This design was run with modified .lib files in place of the original ASAP7 PDK's. Gate delays, capacitances and power were changed (see the excerpt below), so these are not the results of the original ASAP7. The PDK's .lef, .gds and wire RC files are unchanged.

$ cat config.mk
export PLATFORM = asap7
export DESIGN_NAME = axil_master_arbiter
export DESIGN_NICKNAME = d
export VERILOG_FILES = /design/src/rtl/axil_arb_pkg.sv /design/src/rtl/axil_rr_picker.sv /design/src/rtl/axil_master_arbiter.sv
export SDC_FILE = /design/constraint.sdc
export NUM_CORES = 1
export LEC_CHECK = 0
export ABC_CLOCK_PERIOD_IN_PS = 220
export BC_NLDM_LIB_FILES = /design/modified/asap7sc7p5t_AO_RVT_FF_nldm_211120.lib /design/modified/asap7sc7p5t_INVBUF_RVT_FF_nldm_220122.lib /design/modified/asap7sc7p5t_OA_RVT_FF_nldm_211120.lib /design/modified/asap7sc7p5t_SIMPLE_RVT_FF_nldm_211120.lib /design/modified/asap7sc7p5t_SEQ_RVT_FF_nldm_220123.lib
export BUFFER_PORTS_ARGS = -buffer_cell BUFx2_ASAP7_75t_R
export CORE_MARGIN = 1
export CORE_UTILIZATION = 45
export CORNER = BC
export DETAILED_ROUTE_END_ITERATION = 8
export HOLD_SLACK_MARGIN = 8.0
export PLACE_DENSITY = 0.75
export SETUP_SLACK_MARGIN = 50.0
export SYNTH_ARGS = -nofsm -noshare
export SYNTH_HDL_FRONTEND = slang
export SYNTH_SLANG_ARGS = --single-unit
$ cat constraint.sdc
# times in ps, capacitances in fF
create_clock -name ACLK -period 220 [get_ports ACLK]
set_input_delay 44 -clock ACLK [delete_from_list [all_inputs] [get_ports ACLK]]
set_output_delay 44 -clock ACLK [all_outputs]
set_load 10 [all_outputs]
$ cat src/rtl/axil_arb_pkg.sv
// axil_arb_pkg: state encoding and response codes shared by the AXI4-Lite master arbiter
package axil_arb_pkg;
  typedef enum logic [1:0] {ARB_IDLE, ARB_ISSUE, ARB_WAIT, ARB_RESP} arb_state_e;
  localparam logic RESP_OKAY = 1'b0;
  localparam logic RESP_TIMEOUT = 1'b1;
endpackage

$ cat src/rtl/axil_rr_picker.sv
// axil_rr_picker: combinational round-robin pick, first set request at or after ptr
module axil_rr_picker #(
  parameter int N = 4
) (
  input  logic [N-1:0]         req,
  input  logic [$clog2(N)-1:0] ptr,
  output logic [N-1:0]         gnt,
  output logic [$clog2(N)-1:0] idx,
  output logic                 any
);
  localparam int PW = $clog2(N);
  // Scan from the farthest offset down so the nearest hit to ptr is the one kept
  always_comb begin
    gnt = '0;
    idx = '0;
    for (int i = N - 1; i >= 0; i--)
      if (req[(int'(ptr) + i) % N]) begin
        gnt = N'(1) << ((int'(ptr) + i) % N);
        idx = PW'((int'(ptr) + i) % N);
      end
  end
  assign any = |req;
endmodule

$ cat src/rtl/axil_master_arbiter.sv
// axil_master_arbiter: round-robin sharing of one AXI4-Lite master command port,
// one transaction in flight, with a response timeout guarding against a hung slave
module axil_master_arbiter
  import axil_arb_pkg::*;
#(
  parameter int NUM_REQ     = 4,
  parameter int ADDR_W      = 4,
  parameter int DATA_W      = 32,
  parameter int TIMEOUT_CYC = 256
) (
  input  logic                      ACLK,
  input  logic                      ARESET,
  input  logic [NUM_REQ-1:0]        req_valid,
  input  logic [NUM_REQ-1:0]        req_write,
  input  logic [NUM_REQ*ADDR_W-1:0] req_addr,
  input  logic [NUM_REQ*DATA_W-1:0] req_wdata,
  output logic [NUM_REQ-1:0]        req_ready,
  output logic [NUM_REQ-1:0]        rsp_valid,
  output logic [DATA_W-1:0]         rsp_rdata,
  output logic                      rsp_err,
  output logic [ADDR_W-1:0]         m_addr,
  output logic                      m_write,
  output logic [DATA_W-1:0]         m_wdata,
  output logic                      m_transfer,
  input  logic                      m_ready,
  input  logic [DATA_W-1:0]         m_rdata,
  output logic                      timeout_sticky
);
  localparam int PW = $clog2(NUM_REQ);
  localparam int CW = $clog2(TIMEOUT_CYC);
  arb_state_e state;
  logic [PW-1:0] rr_ptr, grant, win;
  logic [CW-1:0] cnt;
  logic [NUM_REQ-1:0] gnt;
  logic any;
  axil_rr_picker #(.N(NUM_REQ)) u_pick (
    .req(req_valid),
    .ptr(rr_ptr),
    .gnt(gnt),
    .idx(win),
    .any(any)
  );
  assign req_ready = (state == ARB_IDLE) ? gnt : '0;
  // m_addr/m_write/m_wdata double as the capture registers for the granted request
  always_ff @(posedge ACLK or posedge ARESET)
    if (ARESET) begin
      state          <= ARB_IDLE;
      rr_ptr         <= '0;
      grant          <= '0;
      cnt            <= '0;
      rsp_valid      <= '0;
      rsp_rdata      <= '0;
      rsp_err        <= RESP_OKAY;
      m_addr         <= '0;
      m_write        <= 1'b0;
      m_wdata        <= '0;
      m_transfer     <= 1'b0;
      timeout_sticky <= 1'b0;
    end else begin
      m_transfer <= 1'b0;
      rsp_valid  <= '0;
      rsp_rdata  <= '0;
      rsp_err    <= RESP_OKAY;
      case (state)
        ARB_IDLE:
          if (any) begin
            grant      <= win;
            m_write    <= req_write[win];
            m_addr     <= req_addr[win*ADDR_W +: ADDR_W];
            m_wdata    <= req_wdata[win*DATA_W +: DATA_W];
            m_transfer <= 1'b1;
            state      <= ARB_ISSUE;
          end
        ARB_ISSUE: begin
          cnt   <= '0;
          state <= ARB_WAIT;
        end
        ARB_WAIT: begin
          cnt <= (cnt == '1) ? cnt : cnt + 1'b1;
          if (m_ready) begin
            rsp_valid <= NUM_REQ'(1) << grant;
            rsp_rdata <= m_write ? '0 : m_rdata;
            state     <= ARB_RESP;
          end else if (cnt == CW'(TIMEOUT_CYC - 1)) begin
            rsp_valid      <= NUM_REQ'(1) << grant;
            rsp_err        <= RESP_TIMEOUT;
            timeout_sticky <= 1'b1;
            state          <= ARB_RESP;
          end
        end
        default: begin
          rr_ptr <= (grant == PW'(NUM_REQ - 1)) ? '0 : grant + 1'b1;
          state  <= ARB_IDLE;
        end
      endcase
    end
endmodule

$ cat asap7_excerpts/config.mk
# From asap7/config.mk (excerpt)
# A value set with ?= is a default, which the design's own settings replace.
export DONT_USE_CELLS          = *x1p*_ASAP7* *xp*_ASAP7*
export DONT_USE_CELLS          += SDF* ICG*
export IO_PLACER_H             ?= M4
export IO_PLACER_V             ?= M5
export MIN_ROUTING_LAYER       ?= M2
export MIN_CLK_ROUTING_LAYER   ?= M4
export MAX_ROUTING_LAYER       ?= M7
$ cat asap7_excerpts/tech.lef
# From asap7/lef/asap7_tech_1x_201209.lef (excerpt)
LAYER M2
  TYPE ROUTING ;
  DIRECTION HORIZONTAL ;
  WIDTH 0.018 ;
  PITCH 0.045 0.036 ;
END M2
LAYER M3
  TYPE ROUTING ;
  DIRECTION VERTICAL ;
  PITCH 0.036 ;
  WIDTH 0.018 ;
END M3
LAYER M4
  TYPE ROUTING ;
  DIRECTION HORIZONTAL ;
  PITCH 0.048 ;
  WIDTH 0.024 ;
END M4
LAYER M5
  TYPE ROUTING ;
  DIRECTION VERTICAL ;
  PITCH 0.048 ;
  WIDTH 0.024 ;
END M5
LAYER M6
  TYPE ROUTING ;
  DIRECTION HORIZONTAL ;
  PITCH 0.064 ;
  WIDTH 0.032 ;
END M6
LAYER M7
  TYPE ROUTING ;
  DIRECTION VERTICAL ;
  PITCH 0.064 ;
  WIDTH 0.032 ;
  TYPE ROUTING ;
  DIRECTION VERTICAL ;
END M7
# From asap7/lef/asap7sc7p5t_28_R_1x_220121a.lef (excerpt)
SITE asap7sc7p5t
  CLASS CORE ;
  SIZE 0.054 BY 0.270 ;
END asap7sc7p5t
$ cat asap7_excerpts/setRC.tcl
# From asap7/setRC.tcl (excerpt)
# Resistance in kohm and capacitance in fF, per um of wire. Final timing uses extracted values instead.
set_layer_rc -layer M2 -resistance 4.62311E-02 -capacitance 1.84542E-01
set_layer_rc -layer M3 -resistance 3.63251E-02 -capacitance 1.53955E-01
set_layer_rc -layer M4 -resistance 2.03083E-02 -capacitance 1.89434E-01
set_layer_rc -layer M5 -resistance 1.93005E-02 -capacitance 1.71593E-01
set_layer_rc -layer M6 -resistance 1.18619E-02 -capacitance 1.76146E-01
set_layer_rc -layer M7 -resistance 1.25311E-02 -capacitance 1.47030E-01
set_wire_rc -signal -resistance 3.23151E-02 -capacitance 1.73323E-01
set_wire_rc -clock -resistance 5.13971E-02 -capacitance 1.44549E-01
$ cat asap7_excerpts/modified/cells.lib
/* modified .lib (not the original values) */
/* An excerpt, not the whole library; the values are the modified ones that the flow read. Cells:
   for some kinds of gate, the type with the most total area after synthesis of run 1. It also
   covers part of the worst setup path after layout of run 1. Some of that path's arcs have their
   delay table, with only the index points near the path's slews and loads. Of an arc's conditions,
   only those that set its delay on the path are kept. Further tables are examples, with their first
   few index points only. Units and nominal conditions, the same in each file, are given once. Other
   cells, attributes and tables are omitted. */
/* /design/modified/asap7sc7p5t_AO_RVT_FF_nldm_211120.lib (modified) */
library (asap7sc7p5t_AO_RVT_FF_nldm_211120) {
  delay_model : table_lookup;
  capacitive_load_unit (1,ff);
  leakage_power_unit : "1pW";
  time_unit : "1ps";
  voltage_unit : "1V";
  nom_voltage : 0.77;
  lu_table_template (delay_template_7x7_x1) {
    variable_1 : input_net_transition;
    variable_2 : total_output_net_capacitance;
  }
  cell (AO21x1_ASAP7_75t_R) {
    area : 0.08748;
    leakage_power () {
      value : 52.4897;
    }
    pin (Y) {
      direction : output;
      function : "(A1 * A2) + (B)";
      timing () {
        related_pin : "B";
        timing_sense : positive_unate;
        timing_type : combinational;
        when : "(!A1 * A2)";
        cell_fall (delay_template_7x7_x1) {
          index_1 ("5, 10");
          index_2 ("1.44, 2.88");
          values ( \
            "21.4611, 26.2016", \
            "22.8567, 27.5832" \
          );
        }
      }
    }
    pin (A1) {
      direction : input;
      capacitance : 0.601408;
    }
    pin (A2) {
      direction : input;
      capacitance : 0.615148;
    }
    pin (B) {
      direction : input;
      capacitance : 0.615429;
    }
  }
}
/* /design/modified/asap7sc7p5t_INVBUF_RVT_FF_nldm_220122.lib (modified) */
library (asap7sc7p5t_INVBUF_RVT_FF_nldm_211120) {
  lu_table_template (delay_template_7x7_x1) {
    variable_1 : input_net_transition;
    variable_2 : total_output_net_capacitance;
  }
  power_lut_template (power_template_7x7_x1) {
    variable_1 : input_transition_time;
    variable_2 : total_output_net_capacitance;
  }
  cell (BUFx2_ASAP7_75t_R) {
    area : 0.0729;
    leakage_power () {
      value : 80.8901;
    }
    pin (Y) {
      direction : output;
      function : "A";
    }
    pin (A) {
      direction : input;
      capacitance : 0.634746;
    }
  }
  cell (BUFx6f_ASAP7_75t_R) {
    area : 0.1458;
    pin (Y) {
      direction : output;
      function : "A";
      timing () {
        related_pin : "A";
        timing_sense : positive_unate;
        timing_type : combinational;
        cell_fall (delay_template_7x7_x1) {
          index_1 ("10, 20");
          index_2 ("2.88, 5.76, 11.52");
          values ( \
            "10.8257, 12.1371, 14.3735", \
            "13.3169, 14.6486, 16.844" \
          );
        }
      }
    }
    pin (A) {
      direction : input;
      capacitance : 1.46648;
    }
  }
  cell (INVx1_ASAP7_75t_R) {
    area : 0.04374;
    leakage_power () {
      value : 31.9639;
    }
    pin (Y) {
      direction : output;
      function : "!A";
      timing () {
        related_pin : "A";
        timing_sense : negative_unate;
        timing_type : combinational;
        cell_rise (delay_template_7x7_x1) {
          index_1 ("5, 10, 20");
          index_2 ("0.72, 1.44, 2.88");
          values ( \
            "4.53029, 6.25288, 9.62597", \
            "5.8195, 7.71972, 11.0776", \
            "7.64398, 10.168, 14.1454" \
          );
        }
      }
      internal_power () {
        related_pin : "A";
        rise_power (power_template_7x7_x1) {
          index_1 ("5, 10");
          index_2 ("0.72, 1.44, 2.88");
          values ( \
            "0.181092, 0.186508, 0.190952", \
            "0.174361, 0.17762, 0.180919" \
          );
        }
      }
    }
    pin (A) {
      direction : input;
      capacitance : 0.820459;
    }
  }
}
/* /design/modified/asap7sc7p5t_OA_RVT_FF_nldm_211120.lib (modified) */
library (asap7sc7p5t_OA_RVT_FF_nldm_211120) {
  lu_table_template (delay_template_7x7_x1) {
    variable_1 : input_net_transition;
    variable_2 : total_output_net_capacitance;
  }
  cell (OA211x2_ASAP7_75t_R) {
    area : 0.11664;
    leakage_power () {
      value : 75.8103;
    }
    pin (Y) {
      direction : output;
      function : "(A1 * B * C) + (A2 * B * C)";
      timing () {
        related_pin : "B";
        timing_sense : positive_unate;
        timing_type : combinational;
        when : "(A1 * A2 * C)";
        cell_fall (delay_template_7x7_x1) {
          index_1 ("5, 10, 20");
          index_2 ("1.44, 2.88");
          values ( \
            "30.6851, 34.1398", \
            "32.5854, 36.0361", \
            "36.3386, 39.7943" \
          );
        }
      }
    }
    pin (A1) {
      direction : input;
      capacitance : 0.703516;
    }
    pin (A2) {
      direction : input;
      capacitance : 0.741545;
    }
    pin (B) {
      direction : input;
      capacitance : 0.568122;
    }
    pin (C) {
      direction : input;
      capacitance : 0.581439;
    }
  }
}
/* /design/modified/asap7sc7p5t_SIMPLE_RVT_FF_nldm_211120.lib (modified) */
library (asap7sc7p5t_SIMPLE_RVT_FF_nldm_250407) {
  lu_table_template (delay_template_7x7) {
    variable_1 : input_net_transition;
    variable_2 : total_output_net_capacitance;
  }
  power_lut_template (power_template_7x7) {
    variable_1 : input_transition_time;
    variable_2 : total_output_net_capacitance;
  }
  cell (AND2x2_ASAP7_75t_R) {
    area : 0.08748;
    cell_leakage_power : 59.4032;
    leakage_power () {
      value : 59.4032;
    }
    pin (Y) {
      direction : output;
      function : "(A * B)";
      timing () {
        related_pin : "B";
        timing_sense : positive_unate;
        timing_type : combinational;
        cell_fall (delay_template_7x7) {
          index_1 ("5, 10, 20");
          index_2 ("1.44, 2.88");
          values ( \
            "19.3619, 22.4799", \
            "21.6444, 24.7627", \
            "26.0897, 29.1868" \
          );
        }
      }
      internal_power () {
        related_pin : "B";
        rise_power (power_template_7x7) {
          index_1 ("5, 10");
          index_2 ("1.44, 2.88");
          values ( \
            "0.958607, 0.990618", \
            "0.944112, 0.972093" \
          );
        }
      }
    }
    pin (A) {
      direction : input;
      capacitance : 0.480698;
    }
    pin (B) {
      direction : input;
      capacitance : 0.490459;
    }
  }
  cell (MAJx2_ASAP7_75t_R) {
    area : 0.13122;
    cell_leakage_power : 96.6396;
    leakage_power () {
      value : 96.6396;
    }
    pin (Y) {
      direction : output;
      function : "(A * B) + (A * C) + (B * C)";
      timing () {
        related_pin : "A";
        timing_sense : positive_unate;
        timing_type : combinational;
        cell_rise (delay_template_7x7) {
          index_1 ("5, 10");
          index_2 ("1.44, 2.88, 5.76");
          values ( \
            "23.6116, 27.2646, 33.5139", \
            "25.6637, 29.3111, 35.5451" \
          );
        }
      }
    }
    pin (A) {
      direction : input;
      capacitance : 0.66669;
    }
    pin (B) {
      direction : input;
      capacitance : 1.26321;
    }
    pin (C) {
      direction : input;
      capacitance : 1.08783;
    }
  }
  cell (NAND2x1_ASAP7_75t_R) {
    area : 0.08748;
    cell_leakage_power : 68.6414;
    leakage_power () {
      value : 68.6414;
    }
    pin (Y) {
      direction : output;
      function : "(!A) + (!B)";
      timing () {
        related_pin : "A";
        timing_sense : negative_unate;
        timing_type : combinational;
        cell_rise (delay_template_7x7) {
          index_1 ("5, 10, 20");
          index_2 ("0.72, 1.44, 2.88");
          values ( \
            "10.7794, 13.5625, 18.9725", \
            "13.0576, 15.8574, 21.3043", \
            "17.0891, 20.4204, 26.082" \
          );
        }
      }
    }
    pin (A) {
      direction : input;
      capacitance : 1.07898;
    }
    pin (B) {
      direction : input;
      capacitance : 1.08055;
    }
  }
  cell (NOR2x1_ASAP7_75t_R) {
    area : 0.08748;
    cell_leakage_power : 37.157;
    leakage_power () {
      value : 37.157;
    }
    pin (Y) {
      direction : output;
      function : "(!A * !B)";
      timing () {
        related_pin : "A";
        timing_sense : negative_unate;
        timing_type : combinational;
        cell_rise (delay_template_7x7) {
          index_1 ("5, 10");
          index_2 ("0.72, 1.44");
          values ( \
            "6.58985, 8.42458", \
            "7.77353, 9.66682" \
          );
        }
      }
    }
    pin (A) {
      direction : input;
      capacitance : 0.947813;
    }
    pin (B) {
      direction : input;
      capacitance : 0.960645;
    }
  }
  cell (OR3x1_ASAP7_75t_R) {
    area : 0.08748;
    cell_leakage_power : 39.3156;
    leakage_power () {
      value : 39.3156;
    }
    pin (Y) {
      direction : output;
      function : "(A) + (B) + (C)";
      timing () {
        related_pin : "B";
        timing_sense : positive_unate;
        timing_type : combinational;
        cell_fall (delay_template_7x7) {
          index_1 ("5, 10");
          index_2 ("0.72, 1.44");
          values ( \
            "21.1386, 23.9595", \
            "22.3023, 25.1159" \
          );
        }
      }
    }
    pin (A) {
      direction : input;
      capacitance : 0.562178;
    }
    pin (B) {
      direction : input;
      capacitance : 0.527341;
    }
    pin (C) {
      direction : input;
      capacitance : 0.55579;
    }
  }
  cell (TIEHIx1_ASAP7_75t_R) {
    area : 0.04374;
    cell_leakage_power : 1.00322;
    leakage_power () {
      value : 1.00322;
    }
    pin (H) {
      direction : output;
      function : "1";
    }
  }
  cell (XOR2x2_ASAP7_75t_R) {
    area : 0.16038;
    cell_leakage_power : 181.378;
    leakage_power () {
      value : 181.378;
    }
    pin (Y) {
      direction : output;
      function : "(A * !B) + (!A * B)";
      timing () {
        related_pin : "A";
        timing_sense : non_unate;
        timing_type : combinational;
        cell_rise (delay_template_7x7) {
          index_1 ("5, 10");
          index_2 ("1.44, 2.88");
          values ( \
            "20.185, 22.444", \
            "21.4671, 23.7298" \
          );
        }
      }
    }
    pin (A) {
      direction : input;
      capacitance : 1.00578;
    }
    pin (B) {
      direction : input;
      capacitance : 1.09256;
    }
  }
}
/* /design/modified/asap7sc7p5t_SEQ_RVT_FF_nldm_220123.lib (modified) */
library (asap7sc7p5t_SEQ_RVT_FF_nldm_220123) {
  lu_table_template (delay_template_7x7) {
    variable_1 : input_net_transition;
    variable_2 : total_output_net_capacitance;
  }
  power_lut_template (passive_power_template_7x1) {
    variable_1 : input_transition_time;
  }
  cell (DFFASRHQNx1_ASAP7_75t_R) {
    area : 0.37908;
    leakage_power () {
      value : 99.1489;
    }
    pin (QN) {
      direction : output;
      function : "IQN";
      timing () {
        related_pin : "CLK";
        timing_sense : non_unate;
        timing_type : rising_edge;
        cell_fall (delay_template_7x7) {
          index_1 ("10, 20");
          index_2 ("1.44, 2.88");
          values ( \
            "51.213, 58.9193", \
            "54.6242, 62.3409" \
          );
        }
      }
    }
    pin (CLK) {
      direction : input;
      capacitance : 0.533341;
      internal_power () {
        when : "(!D * !RESETN * !SETN * !QN)";
        rise_power (passive_power_template_7x1) {
          index_1 ("5, 10, 20");
          values ( \
            "0.438195, 0.431855, 0.425713" \
          );
        }
      }
    }
    pin (D) {
      direction : input;
      capacitance : 0.660835;
    }
    pin (RESETN) {
      direction : input;
      capacitance : 0.851084;
    }
    pin (SETN) {
      direction : input;
      capacitance : 1.23433;
    }
    ff (IQN,IQNN) {
      clear : "!SETN";
      clocked_on : "CLK";
      next_state : "!D";
      preset : "!RESETN";
    }
  }
}
The following results are with the modified .lib, not the original.
# The excerpt's cells in the synthesized netlist of run 1
synth_cell_usage:
  columns: ["lib_cell", "count", "total_area_um2"]
  rows:
  - ["DFFASRHQNx1", 90, 34.117]
  - ["AND2x2", 164, 14.347]
  - ["INVx1", 94, 4.112]
  - ["OR3x1", 37, 3.237]
  - ["AO21x1", 35, 3.062]
  - ["OA211x2", 20, 2.333]
  - ["BUFx2", 29, 2.114]
  - ["NAND2x1", 9, 0.787]
  - ["BUFx6f", 5, 0.729]
  - ["NOR2x1", 5, 0.437]
  - ["XOR2x2", 1, 0.160]
  - ["MAJx2", 1, 0.131]
  - ["TIEHIx1", 1, 0.044]
  - ["other types (22)", 88, 10.381]
  - ["total", 579, 75.991]

# Slew, load and delay along the final worst setup path of run 1
# Extracted parasitics: loads include the wires, and delays are computed at the effective capacitance, not at the whole load.
layout_path_start:
  path_type: "register -> register"
  launch_clock_arrival_ps: 39.8
layout_path_arcs:
  columns: ["lib_cell", "arc", "edge_in_out", "input_wire_delay_ps", "in_slew_ps", "load_fF", "arc_delay_ps"]
  rows:
  - ["DFFASRHQNx1", "CLK -> QN", "rise -> fall", 0.0, 18.5, 1.58, 54.8]
  - ["BUFx3", "A -> Y", "fall -> fall", 0.1, 24.3, 0.99, 14.0]
  - ["AND2x4", "B -> Y", "fall -> fall", 0.1, 4.6, 1.68, 17.1]
  - ["AO21x1", "B -> Y", "fall -> fall", 0.1, 7.8, 1.66, 22.9]
  - ["AO221x2", "A2 -> Y", "fall -> fall", 0.1, 14.7, 4.57, 41.5]
  - ["BUFx3", "A -> Y", "fall -> fall", 0.4, 23.9, 4.95, 17.0]
  - ["BUFx6f", "A -> Y", "fall -> fall", 0.8, 10.5, 7.64, 12.6]
  - ["AND2x2", "B -> Y", "fall -> fall", 1.1, 9.2, 0.60, 19.4]
  - ["OR3x1", "B -> Y", "fall -> fall", 0.0, 7.2, 0.69, 21.5]
  - ["OA211x2", "B -> Y", "fall -> fall", 0.1, 9.0, 0.74, 30.5]
layout_capture:
  arrival_time_ps: 294.2
  required_time_ps: 254.8
  setup_slack_ps: -39.4

The following results are with the modified .lib, not the original.
==> impl_metrics.env, run 1 <==
export IMPL_outcome="complete, but fails checks"
export IMPL_violations="setup timing"
export IMPL_clock_sinks=90
export IMPL_hold_slack_ps=11.4
export IMPL_synthFlopType="DFFASRHQNx1"
export IMPL_cp_start_kind="register"
export IMPL_fin_crit_sh_pct=118
export IMPL_routed_wl_um=2000
export IMPL_syn_cell_area_um2=76.0
export IMPL_cts_made_buffers=9
export IMPL_layout_area_overhead_vs_synth_pct=54.6
export IMPL_layout_setup_ws_ps=-39.4
export IMPL_yosysSeqAreaShare_pct=44.9
export IMPL_crit_path_max_incr_delay_ps=55
export IMPL_wl_per_cell_um=1.82
export IMPL_cpMostUsedCell="BUFx3"
export IMPL_clkLatencyLatePin_ps=40
export IMPL_synth_compound_area_share_pct=16.4
export IMPL_wl_m4_um=278
export IMPL_synth_simple_gate_area_share_pct=28.6
export IMPL_vias=6659
export IMPL_p_sw_share_pct=35.9
export IMPL_top_layer_used="M5"
export IMPL_final_hold_violation_count=0
export IMPL_grt_pass1_wl_um=3040
export IMPL_fin_worst_skew_ps=2.73
export IMPL_p_comb_share_pct=67.3
export IMPL_ioPinCount=267
export IMPL_r2r_start="rr_ptr[1]"
export IMPL_finalSetupViolCount=51
export IMPL_critPathSlowestCell="DFFASRHQNx1"
export IMPL_worst_path_buf_inv=3
export IMPL_rsz0062_at_grt="true"
export IMPL_firstDrtPassIters=3
export IMPL_postLayoutCoreUtil_pct=71.4
export IMPL_synthAdderAreaFrac_pct=0.173
export IMPL_gp_congestion=0.568
export IMPL_ant_nets=0
export IMPL_cap_viol_max_count=0
export IMPL_synthTopCellsByArea="DFFASRHQNx1 (45%), AND2x2 (19%), INVx1 (5.4%)"
export IMPL_peakVddDrop_mv=11.4
export IMPL_finalPower_mw=5.02
export IMPL_r2r_end="m_wdata[24]"
export IMPL_nets=1184
export IMPL_floorplan_initialDensity_pct=46.2
export IMPL_synth_warning_count=1
export IMPL_worstPathArrival_ps=294
export IMPL_hold_path_depth=2
export IMPL_diodes=0
export IMPL_pwr_share_clk_pct=10.5
export IMPL_yosysTopAreaCell="DFFASRHQNx1"
export IMPL_p_switching_mw=1.80
export IMPL_hpwl_um=1470
export IMPL_final_cell_mix="BUFx2 (223), INVx1 (92), DFFASRHQNx1 (90), TIEHIx1 (90), AND2x2 (88)"
export IMPL_yosys_area_top_type_share_pct=44.9
export IMPL_synthCells=579
export IMPL_synth_seq_cells=90
export IMPL_min_to="rsp_rdata[15]"
export IMPL_crit_fanout=9
export IMPL_numPortBuffers=266
export IMPL_tns_ps=-1479
export IMPL_drive_gt1_share_pct=60.1
export IMPL_htree_levels=3
export IMPL_synth_xor_area_share_pct=0.211
export IMPL_grt_pass1_vias=6313
export IMPL_relSlewSlack_pct=76.2
export IMPL_drc_errors=0
export IMPL_synth_area_per_cell_um2=0.131
export IMPL_leakagePower_nw=53.9
export IMPL_coreArea_um2=164
export IMPL_clk_pin_slew_ps=19
export IMPL_dr_wl_m3_um=922
export IMPL_finalCriticalPeriod_ps=259
export IMPL_synth_async_reset_ratio_pct=100
export IMPL_final_max_slew_viol_count=0
export IMPL_p_int_mw=3.21
export IMPL_synth_distinct_cells=35
export IMPL_die_area_um2=225
export IMPL_synth_comb_area_leader="simple AND/OR/NAND/NOR gates"
export IMPL_crit_path_end_kind="register"
export IMPL_viasPerCell=6.08
export IMPL_die_w_um=15.0
export IMPL_grt_ovfl_total=0
export IMPL_p_per_area_mw_per_mm2=42700
export IMPL_worstPathRequired_ps=255
export IMPL_crit_type="reg -> reg"
export IMPL_min_path_type="in -> reg"
export IMPL_drt_iter0_drc=193
export IMPL_crit_chain="BUFx3 > AND2x4 > AO21x1 > AO221x2 > BUFx3 > BUFx6f > AND2x2 > OR3x1 > OA211x2"
export IMPL_tightestPinTransition_ps=76.3
export IMPL_track_usage_pct=10.5
export IMPL_rr_worst_depth=9
export IMPL_seqPwrFrac_pct=22.2
export IMPL_crit_family="compound AO/OA/AOI/OAI gates"
export IMPL_grt_max_degree=38
export IMPL_fmax_mhz=3850
export IMPL_layout_commonest_cell="BUFx2"
export IMPL_r2r_setup_slack_ps=-39
export IMPL_post_place_ws_ps=-36.7
export IMPL_tritoncts="done"
export IMPL_die_height_um=15.0
export IMPL_root_buffer="BUFx4"
export IMPL_clk_path_buf_depth=2
export IMPL_rows=47
export IMPL_min_delay_start="m_rdata[15]"
export IMPL_m2_length_um=650
-- flip-flops by register name (all words and copies together) (netlist names) --
| register | cells |
|---|---|
| cnt | 8 |
| grant | 2 |
| m_addr | 4 |
| m_transfer | 1 |
| m_wdata | 32 |
| m_write | 1 |
| rr_ptr | 2 |
| rsp_err | 1 |
| rsp_rdata | 32 |
| rsp_valid | 4 |
| state | 2 |
| timeout_sticky | 1 |
-- worst register-to-register path, stage delays in order (launching register included) --
cell         delay, ps
DFFASRHQNx1         55
BUFx3               14
AND2x4              17
AO21x1              23
AO221x2             42
BUFx3               17
BUFx6f              13
AND2x2              21
OR3x1               22
OA211x2             31
-- worst max path at each step --
| stage | start | endpoint | slack [ps] | cells after the start |
|---|---|---|---|---|
| after global placement | rr_ptr[1] | m_wdata[0] | -32 | 9 |
| after CTS | rr_ptr[1] | req_ready[2] | -39 | 7 |
| after floorplan | rr_ptr[1] | m_wdata[25] | -26 | 9 |
| after detailed placement | rr_ptr[1] | m_wdata[3] | -37 | 9 |
| after global routing | rr_ptr[1] | m_wdata[3] | -45 | 10 |
| final | rr_ptr[1] | m_wdata[24] | -39 | 9 |
-- logic make-up after synthesis --
kind of cell,after synthesis
compound gates,111
xor+xnor,1
fa+ha+maj,1
buf+inv,132
flops,90
other cells,1
simple gates,243
-- area by class of cell --
| class | instances | area (um^2) |
|---|---|---|
| flip-flops and latches | 90 | 34.1 |
| clock buffers | 11 | 1.56 |
| fillers | 870 | 47.0 |
| inverters | 96 | 4.27 |
| tie cells | 90 | 3.94 |
| well taps | 94 | 2.74 |
| multi-input cells | 356 | 39.7 |
| repair buffers | 354 | 30.7 |
| clock inverters | 5 | 0.437 |
-- timing repair --
item                       CTS  global route
resized for setup           65            75
setup buffers               17            18
hold buffers                 1             0
hold endpoints to repair     2             0
pin swaps                   37            39
gates cloned                 6             4
setup endpoints to repair   97           127
-- metal layers --
metal | global-route usage, % | vias up
M7 | 0 | -
M4 | 5.28 | 149
M2 | 21.6 | 3403
M3 | 19.8 | 496
M1 | - | 2611
M5 | 5.20 | 0
M6 | 0 | 0
-- cell usage after synthesis (all sizes together) (5+ instances only) --
| library cell | count |
|---|---|
| AND3 | 11 |
| NOR2 | 5 |
| OA21 | 22 |
| AO21 | 35 |
| NAND2 | 9 |
| OR3 | 37 |
| AND2 | 165 |
| AND4 | 6 |
| AO221 | 21 |
| OA211 | 20 |
| INV | 96 |
| BUF | 36 |
| DFFASRHQN | 90 |
-- through the flow --
step / area, um^2 / instances
after detailed placement: 106 / 1034
final: 117 / 1096
after global placement: 106 / 1034
after CTS: 113 / 1074
after floorplan: 83.7 / 668
after global routing: 117 / 1096
-- power by group through the flow --
stage          logic, mW  registers, mW  clock network (mW)
5_1_grt             3.47           1.12               0.546
6_report            3.38           1.11               0.525
3_3_place_gp        2.76           1.13                   0
3_5_place_dp        2.77           1.14                   0
2_1_floorplan       2.24           1.13                   0
4_1_cts             3.08           1.12               0.531
(Power assumes the default switching activity.)
==> run 2: changes to the inputs <==
--- a/config.mk
+++ b/config.mk
@@ -5,15 +5,15 @@
 export SDC_FILE = /design/constraint.sdc
 export NUM_CORES = 1
 export LEC_CHECK = 0
-export ABC_CLOCK_PERIOD_IN_PS = 220
+export ABC_CLOCK_PERIOD_IN_PS = 336
 export BC_NLDM_LIB_FILES = /design/modified/asap7sc7p5t_AO_RVT_FF_nldm_211120.lib /design/modified/asap7sc7p5t_INVBUF_RVT_FF_nldm_220122.lib /design/modified/asap7sc7p5t_OA_RVT_FF_nldm_211120.lib /design/modified/asap7sc7p5t_SIMPLE_RVT_FF_nldm_211120.lib /design/modified/asap7sc7p5t_SEQ_RVT_FF_nldm_220123.lib
 export BUFFER_PORTS_ARGS = -buffer_cell BUFx2_ASAP7_75t_R
 export CORE_MARGIN = 1
-export CORE_UTILIZATION = 45
+export CORE_UTILIZATION = 50
 export CORNER = BC
 export DETAILED_ROUTE_END_ITERATION = 8
 export HOLD_SLACK_MARGIN = 8.0
-export PLACE_DENSITY = 0.75
+export PLACE_DENSITY = 0.79
 export SETUP_SLACK_MARGIN = 50.0
 export SYNTH_ARGS = -nofsm -noshare
 export SYNTH_HDL_FRONTEND = slang
==> constraint.sdc (replaced) <==
# times in ps, capacitances in fF
create_clock -name ACLK -period 336 [get_ports ACLK]
set_input_delay 67.2 -clock ACLK [delete_from_list [all_inputs] [get_ports ACLK]]
set_output_delay 67.2 -clock ACLK [all_outputs]
set_load 10 [all_outputs]
The following results are with the modified .lib, not the original.
==> impl_metrics.env, run 2 (synthesized netlist as in run 1, its figures left out) <==
export IMPL_outcome="finished clean"
export IMPL_final_hold_violation_count=0
export IMPL_drc_errors=0
export IMPL_numPortBuffers=266
export IMPL_die_height_um=14.3
export IMPL_clkLatencyLatePin_ps=39
export IMPL_vias=6414
export IMPL_die_area_um2=205
export IMPL_htree_levels=3
export IMPL_p_per_area_mw_per_mm2=26400
export IMPL_viasPerCell=6.26
export IMPL_cts_made_buffers=9
export IMPL_drt_iter0_drc=165
export IMPL_hpwl_um=1490
export IMPL_final_max_slew_viol_count=0
export IMPL_post_place_ws_ps=45.2
export IMPL_dr_wl_m3_um=795
export IMPL_track_usage_pct=11.0
export IMPL_floorplan_initialDensity_pct=51.0
export IMPL_worstPathArrival_ps=216
export IMPL_r2r_start="rr_ptr[1]"
export IMPL_crit_type="reg -> out"
export IMPL_diodes=0
export IMPL_reg_top3="m_wdata (32), rsp_rdata (32), cnt (8)"
export IMPL_fin_crit_sh_pct=84.2
export IMPL_tightestPinTransition_ps=127
export IMPL_relSlewSlack_pct=60.4
export IMPL_grt_max_degree=42
export IMPL_peakVddDrop_mv=6.44
export IMPL_crit_fanout=5
export IMPL_fin_worst_skew_ps=2.66
export IMPL_crit_path_end_kind="output pin"
export IMPL_fmax_mhz=3530
export IMPL_wl_per_cell_um=1.80
export IMPL_finalCriticalPeriod_ps=283
export IMPL_ant_nets=0
export IMPL_grt_pass1_wl_um=2980
export IMPL_final_cell_mix="BUFx2 (266), AND2x2 (164), INVx1 (93), DFFASRHQNx1 (90), TIEHIx1 (90)"
export IMPL_r2r_setup_slack_ps=61
export IMPL_clk_path_buf_depth=2
export IMPL_clk_pin_slew_ps=18
export IMPL_grt_ovfl_total=0
export IMPL_clock_sinks=90
export IMPL_cap_viol_max_count=0
export IMPL_drive_gt1_share_pct=56.0
export IMPL_tns_ps=0
export IMPL_holdBufCountCts=0
export IMPL_rsz0062_at_grt="true"
export IMPL_r2r_end="m_wdata[28]"
export IMPL_m2_length_um=651
export IMPL_hold_path_depth=2
export IMPL_tritoncts="done"
export IMPL_wl_m4_um=250
export IMPL_min_delay_start="m_rdata[21]"
export IMPL_coreArea_um2=149
export IMPL_rr_worst_depth=8
export IMPL_firstDrtPassIters=4
export IMPL_rows=45
export IMPL_finalSetupViolCount=0
export IMPL_die_w_um=14.3
export IMPL_gp_congestion=0.586
export IMPL_cp_start_kind="register"
export IMPL_nets=1117
export IMPL_leakagePower_nw=39.3
export IMPL_layout_setup_ws_ps=53.0
export IMPL_layout_commonest_cell="BUFx2"
export IMPL_grt_pass1_vias=6223
export IMPL_routed_wl_um=1850
export IMPL_min_path_type="in -> reg"
export IMPL_layout_area_overhead_vs_synth_pct=34.7
export IMPL_min_to="rsp_rdata[21]"
export IMPL_ioPinCount=267
export IMPL_worstPathRequired_ps=269
export IMPL_root_buffer="BUFx4"
[run 2: routing by layer]
| layer | share of wire (%) | track usage (%) |
|---|---|---|
| M7 | 0 | 0 |
| M6 | 0 | 0 |
| M5 | 8.2 | 6.09 |
| M4 | 14 | 4.51 |
| M3 | 43 | 19.7 |
| M2 | 35 | 24.3 |
[run 2: critical path, cell delays in order, from the launching register on]
cell	delay, ps
DFFASRHQNx1	56
BUFx3	18
BUFx3	12
OAI22x1	9
AO22x1	26
AND4x1	31
BUFx2	22
[run 2: report_power, final]
group          switching [mW]  total (mW)  internal (mW)
Sequential             0.0589       0.736          0.677
Combinational           0.865        1.67          0.801
Clock                   0.152       0.300          0.149
[run 2: per-stage QoR]
stage	power (mW)	std cells	hold slack, ps	cell area, um^2	util, %
global route	2.77	1025	35.1	102	68.8
CTS	2.68	1019	37.1	102	68.4
floorplan	2.12	668	54.4	79.9	-
detailed placement	2.37	1000	56.4	99.9	67.1
global placement	2.35	1000	56.7	99.9	67.1
finish	2.70	1025	37.7	102	68.8
[run 2: area by class of cell]
class	instances	area (um^2)
Timing Repair Buffer	287	21.2
Tie cell	90	3.94
Tap cell	90	2.62
Sequential cell	90	34.1
Clock inverter	5	0.394
Inverter	96	4.26
Fill cell	803	46.5
Multi-Input combinational cell	356	34.5
Clock buffer	11	1.31
[run 2: worst max path at each step]
stage / start / end / slack (ps)
6_report: rr_ptr[1] / req_ready[0] / 53
4_1_cts: rr_ptr[1] / req_ready[2] / 51
2_1_floorplan: req_valid[2] / m_addr[2] / 74
3_5_place_dp: req_valid[1] / m_wdata[21] / 45
3_3_place_gp: req_valid[1] / m_wdata[21] / 47
5_1_grt: rr_ptr[1] / req_ready[0] / 46
[run 2: what timing repair did]
item	CTS	global route
pin swaps	0	0
setup buffers	3	6
resized for setup	1	0
setup endpoints to repair	2	2
==> run 3: changes to the inputs <==
--- a/config.mk
+++ b/config.mk
@@ -5,15 +5,15 @@
 export SDC_FILE = /design/constraint.sdc
 export NUM_CORES = 1
 export LEC_CHECK = 0
-export ABC_CLOCK_PERIOD_IN_PS = 336
+export ABC_CLOCK_PERIOD_IN_PS = 300
 export BC_NLDM_LIB_FILES = /design/modified/asap7sc7p5t_AO_RVT_FF_nldm_211120.lib /design/modified/asap7sc7p5t_INVBUF_RVT_FF_nldm_220122.lib /design/modified/asap7sc7p5t_OA_RVT_FF_nldm_211120.lib /design/modified/asap7sc7p5t_SIMPLE_RVT_FF_nldm_211120.lib /design/modified/asap7sc7p5t_SEQ_RVT_FF_nldm_220123.lib
 export BUFFER_PORTS_ARGS = -buffer_cell BUFx2_ASAP7_75t_R
 export CORE_MARGIN = 1
-export CORE_UTILIZATION = 50
+export CORE_UTILIZATION = 49
 export CORNER = BC
 export DETAILED_ROUTE_END_ITERATION = 8
 export HOLD_SLACK_MARGIN = 8.0
-export PLACE_DENSITY = 0.79
+export PLACE_DENSITY = 0.78
 export SETUP_SLACK_MARGIN = 50.0
 export SYNTH_ARGS = -nofsm -noshare
 export SYNTH_HDL_FRONTEND = slang
==> constraint.sdc (replaced) <==
# times in ps, capacitances in fF
create_clock -name ACLK -period 300 [get_ports ACLK]
set_input_delay 60 -clock ACLK [delete_from_list [all_inputs] [get_ports ACLK]]
set_output_delay 60 -clock ACLK [all_outputs]
set_load 10 [all_outputs]
The following results are with the modified .lib, not the original.
==> impl_metrics.env, run 3 (synthesized netlist as in run 1, its figures left out) <==
export IMPL_cpMostUsedCell="BUFx3"
export IMPL_clk_pin_slew_ps=19
export IMPL_ioPinCount=267
export IMPL_routed_wl_um=2040
export IMPL_fin_crit_sh_pct=90.2
export IMPL_cts_made_buffers=9
export IMPL_die_w_um=14.5
export IMPL_hpwl_um=1500
export IMPL_nFillCells=763
export IMPL_grt_pass1_vias=6602
export IMPL_floorplan_initialDensity_pct=50.4
export IMPL_wl_per_cell_um=1.95
export IMPL_p_per_area_mw_per_mm2=30200
export IMPL_reg_top3="m_wdata (32), rsp_rdata (32), cnt (8)"
export IMPL_holdBufCountCts=0
export IMPL_vias=6662
export IMPL_rows=45
export IMPL_crit_type="reg -> out"
export IMPL_post_dp_cell_area_um2=100
export IMPL_final_hold_violation_count=0
export IMPL_finalPower_mw=3.30
export IMPL_drt_iter0_drc=178
export IMPL_numPortBuffers=266
export IMPL_worstPathArrival_ps=210
export IMPL_crit_chain="BUFx3 > INVx3 > AO21x1 > AO22x1 > AND4x1 > BUFx3"
export IMPL_r2r_setup_slack_ps=33
export IMPL_layout_setup_ws_ps=29.5
export IMPL_r2r_start="rr_ptr[1]"
export IMPL_grt_pass1_wl_um=3140
export IMPL_min_path_type="in -> reg"
export IMPL_stdcell_count=1048
export IMPL_hold_slack_ps=29.3
export IMPL_critPathSlowestCell="DFFASRHQNx1"
export IMPL_final_cell_mix="BUFx2 (262), AND2x2 (123), INVx1 (93), DFFASRHQNx1 (90), TIEHIx1 (90)"
export IMPL_ant_nets=0
export IMPL_outcome="finished clean"
export IMPL_viasPerCell=6.36
export IMPL_tightestPinTransition_ps=138
export IMPL_fin_area_um2=109
export IMPL_grt_ovfl_total=0
export IMPL_coreArea_um2=151
export IMPL_cap_viol_max_count=0
export IMPL_drive_gt1_share_pct=57.3
export IMPL_die_area_um2=209
export IMPL_relSlewSlack_pct=56.9
export IMPL_leakagePower_nw=45.6
export IMPL_firstDrtPassIters=4
export IMPL_die_height_um=14.5
export IMPL_clk_path_buf_depth=2
export IMPL_postLayoutCoreUtil_pct=72.3
export IMPL_drc_errors=0
export IMPL_finalCriticalPeriod_ps=270
export IMPL_place_inst=999
export IMPL_finalSetupViolCount=0
export IMPL_tritoncts="done"
export IMPL_grt_max_degree=50
export IMPL_clkLatencyLatePin_ps=40
export IMPL_gp_congestion=0.593
export IMPL_crit_fanout=4
export IMPL_nets=1140
export IMPL_cp_endpoint="req_ready[2]"
export IMPL_rsz0062_at_grt="true"
export IMPL_fmax_mhz=3700
export IMPL_cp_start_kind="register"
export IMPL_layout_commonest_cell="BUFx2"
export IMPL_root_buffer="BUFx4"
export IMPL_peakVddDrop_mv=6.61
export IMPL_track_usage_pct=11.6
export IMPL_clock_sinks=90
export IMPL_diodes=0
export IMPL_r2r_end="m_wdata[25]"
export IMPL_rr_worst_depth=9
export IMPL_layout_area_overhead_vs_synth_pct=43.5
export IMPL_fin_worst_skew_ps=2.95
export IMPL_tns_ps=0
export IMPL_crit_path_end_kind="output pin"
export IMPL_crit_path_max_incr_delay_ps=55
export IMPL_final_max_slew_viol_count=0
export IMPL_htree_levels=3
export IMPL_post_place_ws_ps=12.1
export IMPL_worstPathRequired_ps=240
export IMPL_crit_start="rr_ptr[1]"
run 3: cell types whose count changed in the layout (fill, tap and decap cells not counted), sizes merged:
cell / previous run / this run
BUF: 298 / 319
INV: 101 / 102
CKINVDC: 0 / 1
run 3: cell type report:
cell class              instances  area, um^2  share of cell area (%)
multi-input cells             356        37.1                    34.0
clock buffers                   9       0.919                   0.842
flip-flops and latches         90        34.1                    31.3
tie cells                      90        3.94                    3.61
clock inverters                 7       0.802                   0.735
well taps                      90        2.62                    2.41
inverters                      96        4.27                    3.92
repair buffers                310        25.3                    23.2
run 3: worst min path at each step:
| stage | from | to | slack, ps | cells after the start |
|---|---|---|---|---|
| final | m_rdata[20] | rsp_rdata[20] | 29 | 2 |
| after global routing | m_rdata[20] | rsp_rdata[20] | 27 | 2 |
| after CTS | m_rdata[20] | rsp_rdata[20] | 29 | 2 |
| after detailed placement | timeout_sticky | timeout_sticky | 56 | 2 |
| after global placement | timeout_sticky | timeout_sticky | 57 | 2 |
| after floorplan | cnt[4] | cnt[4] | 54 | 1 |
run 3: repair_timing:
| action | in CTS | in global routing |
|---|---|---|
| setup buffers | 16 | 4 |
| endpoints found under the setup margin | 46 | 42 |
| pin swaps | 27 | 20 |
| cloned | 10 | 3 |
| resized for setup | 53 | 33 |
run 3: per-layer routing:
layer  up-vias  wire length, um  global-route usage [%]  share of wire (%)
M7           -                0                       0                  0
M6           0                0                       0                  0
M5           0              152                    5.91                7.4
M4         131              309                    5.38                 15
M3         559              914                    21.8                 45
M2        3449              667                    24.7                 33
M1        2523                -                       -                  -
run 3: report_power, final:
part | internal [mW] | switching (mW)
registers | 0.758 | 0.0593
logic | 1.13 | 1.04
clock network | 0.123 | 0.178
total | 2.01 | 1.28
run 3: worst max-delay path: cells and delay by family (launching register included):
kind            cells  cell delay (ps)
compound gates      2               34
buf+inv             3               45
flops               1               55
simple gates        1               35
